[src/rtl/reg_file_sb.sv]
// Register file with a per-register busy (scoreboard) bit: claims mark a register
// pending, writebacks retire it. Two registered read ports with write-first bypass.
module reg_file_sb #(
  parameter int WIDTH   = 16,
  parameter int DEPTH   = 8,
  parameter bit ZERO_R0 = 1'b1,
  localparam int AW     = (DEPTH > 2) ? $clog2(DEPTH) : 1
) (
  input  logic             CLK,
  input  logic             reset,
  input  logic             we,
  input  logic [AW-1:0]    waddr,
  input  logic [WIDTH-1:0] wdata,
  input  logic [AW-1:0]    raddr_a,
  input  logic [AW-1:0]    raddr_b,
  input  logic             claim_en,
  input  logic [AW-1:0]    claim_addr,
  output logic [WIDTH-1:0] rdata_a,
  output logic [WIDTH-1:0] rdata_b,
  output logic             busy_a,
  output logic             busy_b,
  output logic [DEPTH-1:0] busy_vec
);

  logic [WIDTH-1:0] mem_q [DEPTH];
  logic [WIDTH-1:0] mem_d [DEPTH];
  logic [DEPTH-1:0] busy_q, busy_d;
  logic [WIDTH-1:0] rdata_a_q, rdata_a_d, rdata_b_q, rdata_b_d;
  logic             busy_a_q, busy_a_d, busy_b_q, busy_b_d;

  // Next state of the whole array; reads sample this so they see the same edge's
  // write and claim (write-first). Addresses >= DEPTH match no entry and read as 0.
  always_comb begin
    // NOTE: every always_comb output gets a default first so no path leaves it unassigned (no latch).
    mem_d     = mem_q;
    busy_d    = busy_q;
    rdata_a_d = '0;
    rdata_b_d = '0;
    busy_a_d  = 1'b0;
    busy_b_d  = 1'b0;
    for (int i = 0; i < DEPTH; i++) begin
      if (!(ZERO_R0 && i == 0)) begin
        if (we && waddr == AW'(i)) begin
          mem_d[i]  = wdata;
          busy_d[i] = 1'b0;
        end
        // Claim is applied after the write so a same-address claim wins.
        if (claim_en && claim_addr == AW'(i)) begin
          busy_d[i] = 1'b1;
        end
      end
    end
    for (int i = 0; i < DEPTH; i++) begin
      if (raddr_a == AW'(i)) begin
        rdata_a_d = mem_d[i];
        busy_a_d  = busy_d[i];
      end
      if (raddr_b == AW'(i)) begin
        rdata_b_d = mem_d[i];
        busy_b_d  = busy_d[i];
      end
    end
  end

  // NOTE: sequential state uses non-blocking assignments so every flop samples pre-edge values.
  always_ff @(posedge CLK) begin
    if (reset) begin
      // NOTE: the array itself is reset here because the register contents must read 0 after reset,
      // which keeps it in flops rather than a RAM macro.
      for (int i = 0; i < DEPTH; i++) begin
        mem_q[i] <= '0;
      end
      busy_q    <= '0;
      rdata_a_q <= '0;
      rdata_b_q <= '0;
      busy_a_q  <= 1'b0;
      busy_b_q  <= 1'b0;
    end else begin
      mem_q     <= mem_d;
      busy_q    <= busy_d;
      rdata_a_q <= rdata_a_d;
      rdata_b_q <= rdata_b_d;
      busy_a_q  <= busy_a_d;
      busy_b_q  <= busy_b_d;
    end
  end

  assign rdata_a  = rdata_a_q;
  assign rdata_b  = rdata_b_q;
  assign busy_a   = busy_a_q;
  assign busy_b   = busy_b_q;
  assign busy_vec = busy_q;

endmodule

[config.mk]
export PLATFORM = asap7
export DESIGN_NAME = reg_file_sb
export DESIGN_NICKNAME = d
export VERILOG_FILES = /design/src/rtl/reg_file_sb.sv
export SDC_FILE = /design/constraint.sdc
export NUM_CORES = 1
export LEC_CHECK = 0
export BUFFER_PORTS_ARGS = -buffer_cell BUFx3_ASAP7_75t_R
export CORE_MARGIN = 1.5
export CORE_UTILIZATION = 25
export CORNER = WC
export CTS_BUF_LIST = BUFx8_ASAP7_75t_R
export DETAILED_ROUTE_END_ITERATION = 6
export HOLD_SLACK_MARGIN = 5.0
export PLACE_DENSITY = 0.4
export REMOVE_ABC_BUFFERS = 1
export SLEW_MARGIN = 20
export SYNTH_ARGS = -nofsm -noshare
export SYNTH_HDL_FRONTEND = slang
export SYNTH_SLANG_ARGS = --single-unit
export TNS_END_PERCENT = 30
[constraint.sdc]
# times in ps, capacitances in fF
create_clock -name CLK -period 530 [get_ports CLK]
set_input_delay 106 -clock CLK [delete_from_list [all_inputs] [get_ports CLK]]
set_output_delay 106 -clock CLK [all_outputs]
set_load 3 [all_outputs]
Word level (Yosys, flattened, before mapping)
Index checks and enable logic that the tools add are counted. W data, S select, Z words.

Muxes and demuxes: 49. Eq/ne operators: 28. Reductions and logical operators: 14.

Operators by type and width (number): $mux W16 (21); $eq A3 B3 Y1 const B (16); $mux W1 (28); $eq A3 B2 Y1 const B (8); $logic_and A1 B1 Y1 (14); $eq A3 B1 Y1 const B (4).

Word-level logic and storage cells: 103. Output and inout bits: 42. Input port bits: 32. Register bits: 153.

Logic depth before layout (Yosys ltp)
Gate-level depths: netlist of run 1.

Depth in word-level cells: 11. Gate-level depth with buffers: 7.

Worst setup path before layout of run 1
OpenSTA, ideal clock, no wires.

Path type: input -> register. Start point: input port waddr[1]. End point: register rdata_a_q[6], in the netlist rdata_a[6]. Stages: 7. Data required time: 501.2 ps. Slack: 116.9 ps. Data arrival time: 384.3 ps. Cells stage by stage: BUFx6f -> AND4x2 -> BUFx6f -> AND2x2 -> OA21x2 -> AO221x1 -> OA31x2.

Word-level cells in the longest chain between the ends: 10.

Ends and longest elaborated chain: start, declared (RTL line 12) `input logic [AW-1:0] waddr,`; $eq A3 B1 Y1 (RTL line 43) `if (we && waddr == AW'(i)) begin`; $logic_and A1 B1 Y1 (RTL line 43); $mux W16 (RTL line 43); $mux W16 (6 in a row) (RTL line 54) `if (raddr_a == AW'(i)) begin`; $mux W16 (*) (RTL line 54); end signal, assigned (RTL line 81) `rdata_a_q <= rdata_a_d;`; end, declared (RTL line 28) `logic [WIDTH-1:0] rdata_a_q, rdata_a_d, rdata_b_q, rdata_b_d;`.

Mark *: on every way between the ends. The rest lies on a longest branch, timed or not. A chain may end at the register's enable or synchronous reset.

Worst setup path after layout of run 1
Start point: input port waddr[0]. End point: register rdata_b_q[3], in the netlist rdata_b[3].

Word-level cells in the longest chain between the ends: 10.

Ends and longest elaborated chain: $eq A3 B1 Y1 (RTL line 43); $logic_and A1 B1 Y1 (RTL line 43); $mux W16 (RTL line 43); $mux W16 (6 in a row) (RTL line 58) `if (raddr_b == AW'(i)) begin`; $mux W16 (*) (RTL line 58); end signal, assigned (RTL line 82) `rdata_b_q <= rdata_b_d;`; end, declared (RTL line 28).

Marked as above.

==> results of run 1 <==
-- where the power goes --
group	switching (mW)	internal (mW)	leakage [nW]
Clock	0.105	0.102	76.5
Combinational	0.0456	0.0303	1400
Sequential	0.00250	0.280	392
Total	0.153	0.413	1870
-- synthesized netlist by cell type --
library cell    n  area, µm²
AO222x2         2      0.350
AND2x2         97       8.49
AO32x1         11       1.28
OR4x2           1      0.117
OA21x2         54       5.51
NOR2x2         12       1.75
BUFx4f          3      0.350
OR5x1          16       1.87
BUFx12f         2      0.525
NOR2x1          6      0.525
OR3x1           2      0.175
AND4x2          1      0.117
AO221x1        61       8.89
OA211x2        90       10.5
INVx2           3      0.175
OR4x1           1      0.102
BUFx2          82       5.98
AND4x1         37       3.78
DFFHQNx1      153       44.6
TIELOx1         1     0.0437
OR2x2           2      0.175
OAI21x1         1      0.117
NAND2x1        15       1.31
BUFx6f          3      0.437
AND3x1         44       3.85
INVx1         134       5.86
AO21x1         66       5.77
BUFx3           8      0.700
NAND2x2         2      0.292
OA31x2         34       7.44
AOI21x1         3      0.350
-- critical path, cell delays in order --
cell     delay (ps)
BUFx3            42
INVx2            32
OR4x2            98
BUFx6f           50
AO21x1           47
AO221x1          51
OA31x2           38
-- worst paths after layout --
check	start	to	slack (ps)
hold / removal	wdata[11]	mem_q[43]	70
setup reg to reg	mem_q[53]	rdata_b[5]	262
hold reg to reg	mem_q[21]	mem_q[21]	107
setup / recovery	waddr[0]	rdata_b[3]	139
-- cell type report --
cell class / instances / area [µm²]
tie cells: 1 / 0.0437
repair buffers: 121 / 10.7
clock buffers: 19 / 3.32
fillers: 2227 / 348
clock inverters: 13 / 0.948
well taps: 162 / 4.72
inverters: 137 / 6.08
flip-flops and latches: 153 / 44.6
multi-input cells: 558 / 62.8
-- sequential cells by signal (all words and copies together), names as in the netlist --
signal,cells
busy_b,1
rdata_b,16
busy_vec,7
rdata_a,16
mem_q,112
busy_a,1
-- metrics by stage --
stage,hold WS [ps],TNS [ps]
floorplan,101,-27894
global placement,107,0
detailed placement,105,0
CTS,64.8,0
global route,62.9,0
finish,70.1,0
-- layer usage --
metal / share of wire [%] / GRT usage (%) / routed length, µm
M2: 44 / 17.2 / 1640
M3: 48 / 14.1 / 1780
M4: 5.9 / 1.55 / 221
M5: 2.3 / 1.71 / 85
M6: 0 / 0 / 0
M7: 0 / 0 / 0
-- cells by family (layout without fill, tap and decap cells) --
group,Yosys count,after routing,share of synthesized area [%]
AND/OR/NAND/NOR,236,236,18.6
other,1,1,0.0360
buffers and inverters,235,290,11.6
AO/OA/AOI/OAI,322,322,33.1
flip-flops,153,153,36.7
==> impl_metrics.tcl, run 1 <==
set metrics [dict create \
    outcome "complete, no violations" \
    fin_area_um2 133 \
    fp.dieH_um 25.0 \
    io_pins 74 \
    drv_slew 0 \
    vias 9292 \
    reg2reg_depth 5 \
    gr-usage-all-layers_pct 7.11 \
    yosysWarningCount 1 \
    path_class "in2reg" \
    critPathCaptureType "flip-flop" \
    dp_cells 1132 \
    setup_viol 0 \
    cts_tree "built" \
    num_antenna_cells 0 \
    ys_ff_latch 153 \
    grt_pass1_vias 8082 \
    cts_buffers 17 \
    cts.htree.levels 4 \
    arrival_ps 475 \
    core_um2 481 \
    hp-class "in2reg" \
    place_area_um2 129 \
    cts_setup_buffers 0 \
    routed_wl_um 3720 \
    setup_ws_ps 139 \
    final_common_cell "DFFHQNx1" \
    cts.repair.resized 0 \
    synth_cells 947 \
    p_per_area_nw_per_um2 4260 \
    row_count 81 \
    drt_iter0_drc 266 \
    rsz0062_at_grt "no" \
    fin_crit_sh_pct 73.8 \
    clock_latency_ps 94 \
    max_freq_mhz 2560 \
    required_ps 614 \
    gp_congestion 0.556 \
    dieArea_um2 627 \
    vdd_drop_max_uv 1330 \
    fin_util_pct 27.7 \
    min_period_ps 391 \
    wl_per_cell_um 3.20 \
    path_clk_slew_ps 28 \
    ctsRootBufferMaster "BUFx8" \
    clock_sinks 153 \
    start_util_pct 25.3 \
    maxSlewHeadroom_pct 52.9 \
    p_leak_nw 1870 \
    route.detailed.drc 0 \
    layout-drive-gt1-share_pct 45.0 \
    grt_pass1_wl_um 5250 \
    layout_common_cells "DFFHQNx1, INVx1, AND2x2, OA211x2, BUFx3" \
    finalNonFillerCells 1164 \
    numPortBuffers 72 \
    drv_cap 0 \
    die_w_um 25.0 \
    clockBufferDepth 2 \
    via_per_inst 7.98 \
    area_delta_synth_final_pct 9.64 \
    finalClockSkew_ps 5.85 \
    overflow 0 \
    hpwl_um 2390 \
    first_pass_iters 4 \
    grt_max_degree 53 \
    preCtsSetupSlack_ps 44.5 \
    critPathLaunchType "primary input" \
    syn_area_per_cell_um2 0.128 \
    cts_hold_buf 0 \
    synth-seq-area-share_pct 36.7 \
    num-nets-final 1021 \
    finalHoldViolCount 0 \
    power_mw 0.568 \
    synth_cell_type_count 31 \
    drtAntennaViolNets 0 \
    synth_area_um2 121 \
    crit_fanout 13 \
    hold-path-cell-count 2 \
    tightest_slew_ps 151 \
]
No activity file was read; power rests on OpenSTA's default activity.
==> inputs of run 2 (changes only) <==
--- a/config.mk
+++ b/config.mk
@@ -5,6 +5,7 @@
 export SDC_FILE = /design/constraint.sdc
 export NUM_CORES = 1
 export LEC_CHECK = 0
+export ABC_AREA = 1
 export BUFFER_PORTS_ARGS = -buffer_cell BUFx3_ASAP7_75t_R
 export CORE_MARGIN = 1.5
 export CORE_UTILIZATION = 25
@@ -12,7 +13,7 @@
 export CTS_BUF_LIST = BUFx8_ASAP7_75t_R
 export DETAILED_ROUTE_END_ITERATION = 6
 export HOLD_SLACK_MARGIN = 5.0
-export PLACE_DENSITY = 0.4
+export PLACE_DENSITY = 0.41
 export REMOVE_ABC_BUFFERS = 1
 export SLEW_MARGIN = 20
 export SYNTH_ARGS = -nofsm -noshare
==> constraint.sdc (replaced) <==
# times in ps, capacitances in fF
create_clock -name CLK -period 325 [get_ports CLK]
set_input_delay 65 -clock CLK [delete_from_list [all_inputs] [get_ports CLK]]
set_output_delay 65 -clock CLK [all_outputs]
set_load 3 [all_outputs]
==> run 2 against run 1 <==
Against the previous run: sequential cell count did not move; count of clock-buffer cells in the layout decreased by 1; clock power increased by 63%; worst hold slack worse by 39 ps; largest cell class unchanged; highest routed layer unchanged.
==> impl_metrics.tcl, run 2 <==
set metrics [dict create \
    synth_cell_type_count 24 \
    final_common_cell "AOI21x1" \
    path_cells "INVx1 -> BUFx3" \
    p_per_area_nw_per_um2 5310 \
    io_pins 74 \
    preCtsSetupSlack_ps -71.8 \
    hold_path_end "rdata_b[13]" \
    path_class "reg2out" \
    area_delta_synth_final_pct 22.6 \
    clockBufferDepth 2 \
    vias 11600 \
    finalNonFillerCells 1650 \
    tightest_slew_ps 215 \
    layout-drive-gt1-share_pct 32.7 \
    maxSlewHeadroom_pct 32.7 \
    synth_cells 1161 \
    die_w_um 27.7 \
    row_count 91 \
    fin_area_um2 188 \
    cts_buffers 17 \
    fp.dieH_um 27.7 \
    drtAntennaViolNets 0 \
    setup_viol 0 \
    max_freq_mhz 3220 \
    start_util_pct 25.2 \
    synth_area_leaders "DFFHQNx1, AOI21x1, OAI21x1" \
    ctsRootBufferMaster "BUFx8" \
    ys_top_cells_by_count "AOI21x1, OAI21x1, DFFHQNx1" \
    worst_path_largest_cell_delay_ps 93 \
    hp-class "in2reg" \
    drv_slew 0 \
    dieArea_um2 769 \
    wl_per_cell_um 2.71 \
    path_clk_slew_ps 27 \
    cts_tree "built" \
    layout_common_cells "AOI21x1, BUFx2, OAI21x1, DFFHQNx1, INVx1" \
    cts_hold_buf 0 \
    p_leak_nw 2470 \
    netlist.area_leader.share_pct 29.2 \
    numPortBuffers 72 \
    routed_wl_um 4480 \
    cp_num_buf_inv 2 \
    gr-usage-all-layers_pct 7.22 \
    ff2ff_setup_slack_ps 53 \
    arrival_ps 245 \
    num-nets-final 1487 \
    grt_pass1_wl_um 6570 \
    dp_cells 1617 \
    first_pass_iters 3 \
    required_ps 260 \
    critPathLaunchType "flip-flop" \
    fillers 2882 \
    finalClockSkew_ps 6.57 \
    min_period_ps 310 \
    grt_max_degree 31 \
    synth_area_um2 153 \
    overflow 0 \
    yosysMostFrequentCell "AOI21x1" \
    drv_cap 0 \
    r2r-start "busy_vec[6]" \
    grt_pass1_vias 10600 \
    synth-async-reset-ratio_pct 0 \
    reg2reg_to "busy_b" \
    route.detailed.drc 0 \
    setup_ws_ps 14.6 \
    regMostFlops "mem_q" \
    place_area_um2 183 \
    cts_setup_buffers 0 \
    synthFlopType "DFFHQNx1" \
    setup_tns_ps 0 \
    hp-start "reset" \
    critPathSlowestCell "DFFHQNx1" \
    gp_congestion 0.562 \
    yosysTopAreaCell "DFFHQNx1" \
    via_per_inst 7.03 \
    finalHoldViolCount 0 \
    core_um2 606 \
    hold-path-cell-count 3 \
    outcome "complete, no violations" \
    fin_util_pct 30.9 \
    cts.htree.levels 4 \
    vdd_drop_max_uv 2110 \
    clock_latency_ps 100 \
    synth-seq-area-share_pct 29.2 \
    crit_cells 2 \
    holdWs_ps 31.1 \
    fin_crit_sh_pct 95.5 \
    hpwl_um 3340 \
    yosysWarningCount 1 \
    power_mw 0.995 \
    ys_ff_latch 153 \
    clock_sinks 153 \
    cts.repair.resized 0 \
    syn_area_per_cell_um2 0.132 \
    critPathTopFamily "flip-flops" \
    drt_iter0_drc 127 \
    largest_register_ff_count 112 \
    rsz0062_at_grt "yes" \
    reg2reg_depth 6 \
    crit_fanout 2 \
    num_antenna_cells 0 \
    critPathCaptureType "output pin" \
]
[run 2: worst max-delay path by stage]
stage,slack [ps],startpoint,endpoint
6_report,15,busy_vec[3],busy_vec[3]
5_1_grt,-5,busy_vec[3],busy_vec[3]
4_1_cts,2,busy_vec[6],busy_vec[6]
3_5_place_dp,-72,waddr[1],rdata_a[10]
3_3_place_gp,-73,waddr[1],rdata_a[7]
2_1_floorplan,-552,waddr[2],busy_a
[run 2: metal layers]
metal	vias to the layer above	GRT usage [%]	wire (µm)
M1	4540	-	-
M2	6547	16.4	1860
M3	437	14.9	2250
M4	72	1.63	261
M5	0	1.94	107
M6	0	0	0
M7	-	0	0
[run 2: cells by family after synthesis]
| logic type | count (synthesis) | share of synthesized area (%) |
|---|---|---|
| simple gates | 283 | 23.5 |
| buf+inv | 214 | 9.08 |
| flops | 153 | 29.2 |
| compound gates | 510 | 38.2 |
| other cells | 1 | 0.0286 |
[run 2: where the power goes]
group | internal, mW | switching, mW | total, mW
clock network | 0.159 | 0.178 | 0.338
registers | 0.454 | 0.00392 | 0.459
logic | 0.0694 | 0.127 | 0.199
[run 2: area by class of cell]
class	instances	area (µm²)	area share (%)
Clock buffer	18	3.15	1.68
Clock inverter	14	1.01	0.536
Inverter	122	5.47	2.91
Multi-Input combinational cell	793	94.4	50.3
Sequential cell	153	44.6	23.8
Tap cell	182	5.31	2.83
Tie cell	1	0.0437	0.0233
Timing Repair Buffer	367	33.5	17.9
[run 2: worst register-to-register path, stage by stage (launching register included)]
cell      delay, ps
DFFHQNx1         89
BUFx2            41
AOI21x1          29
OAI21x1          22
NAND2x1          25
NOR2x1           23
AOI21x1          20
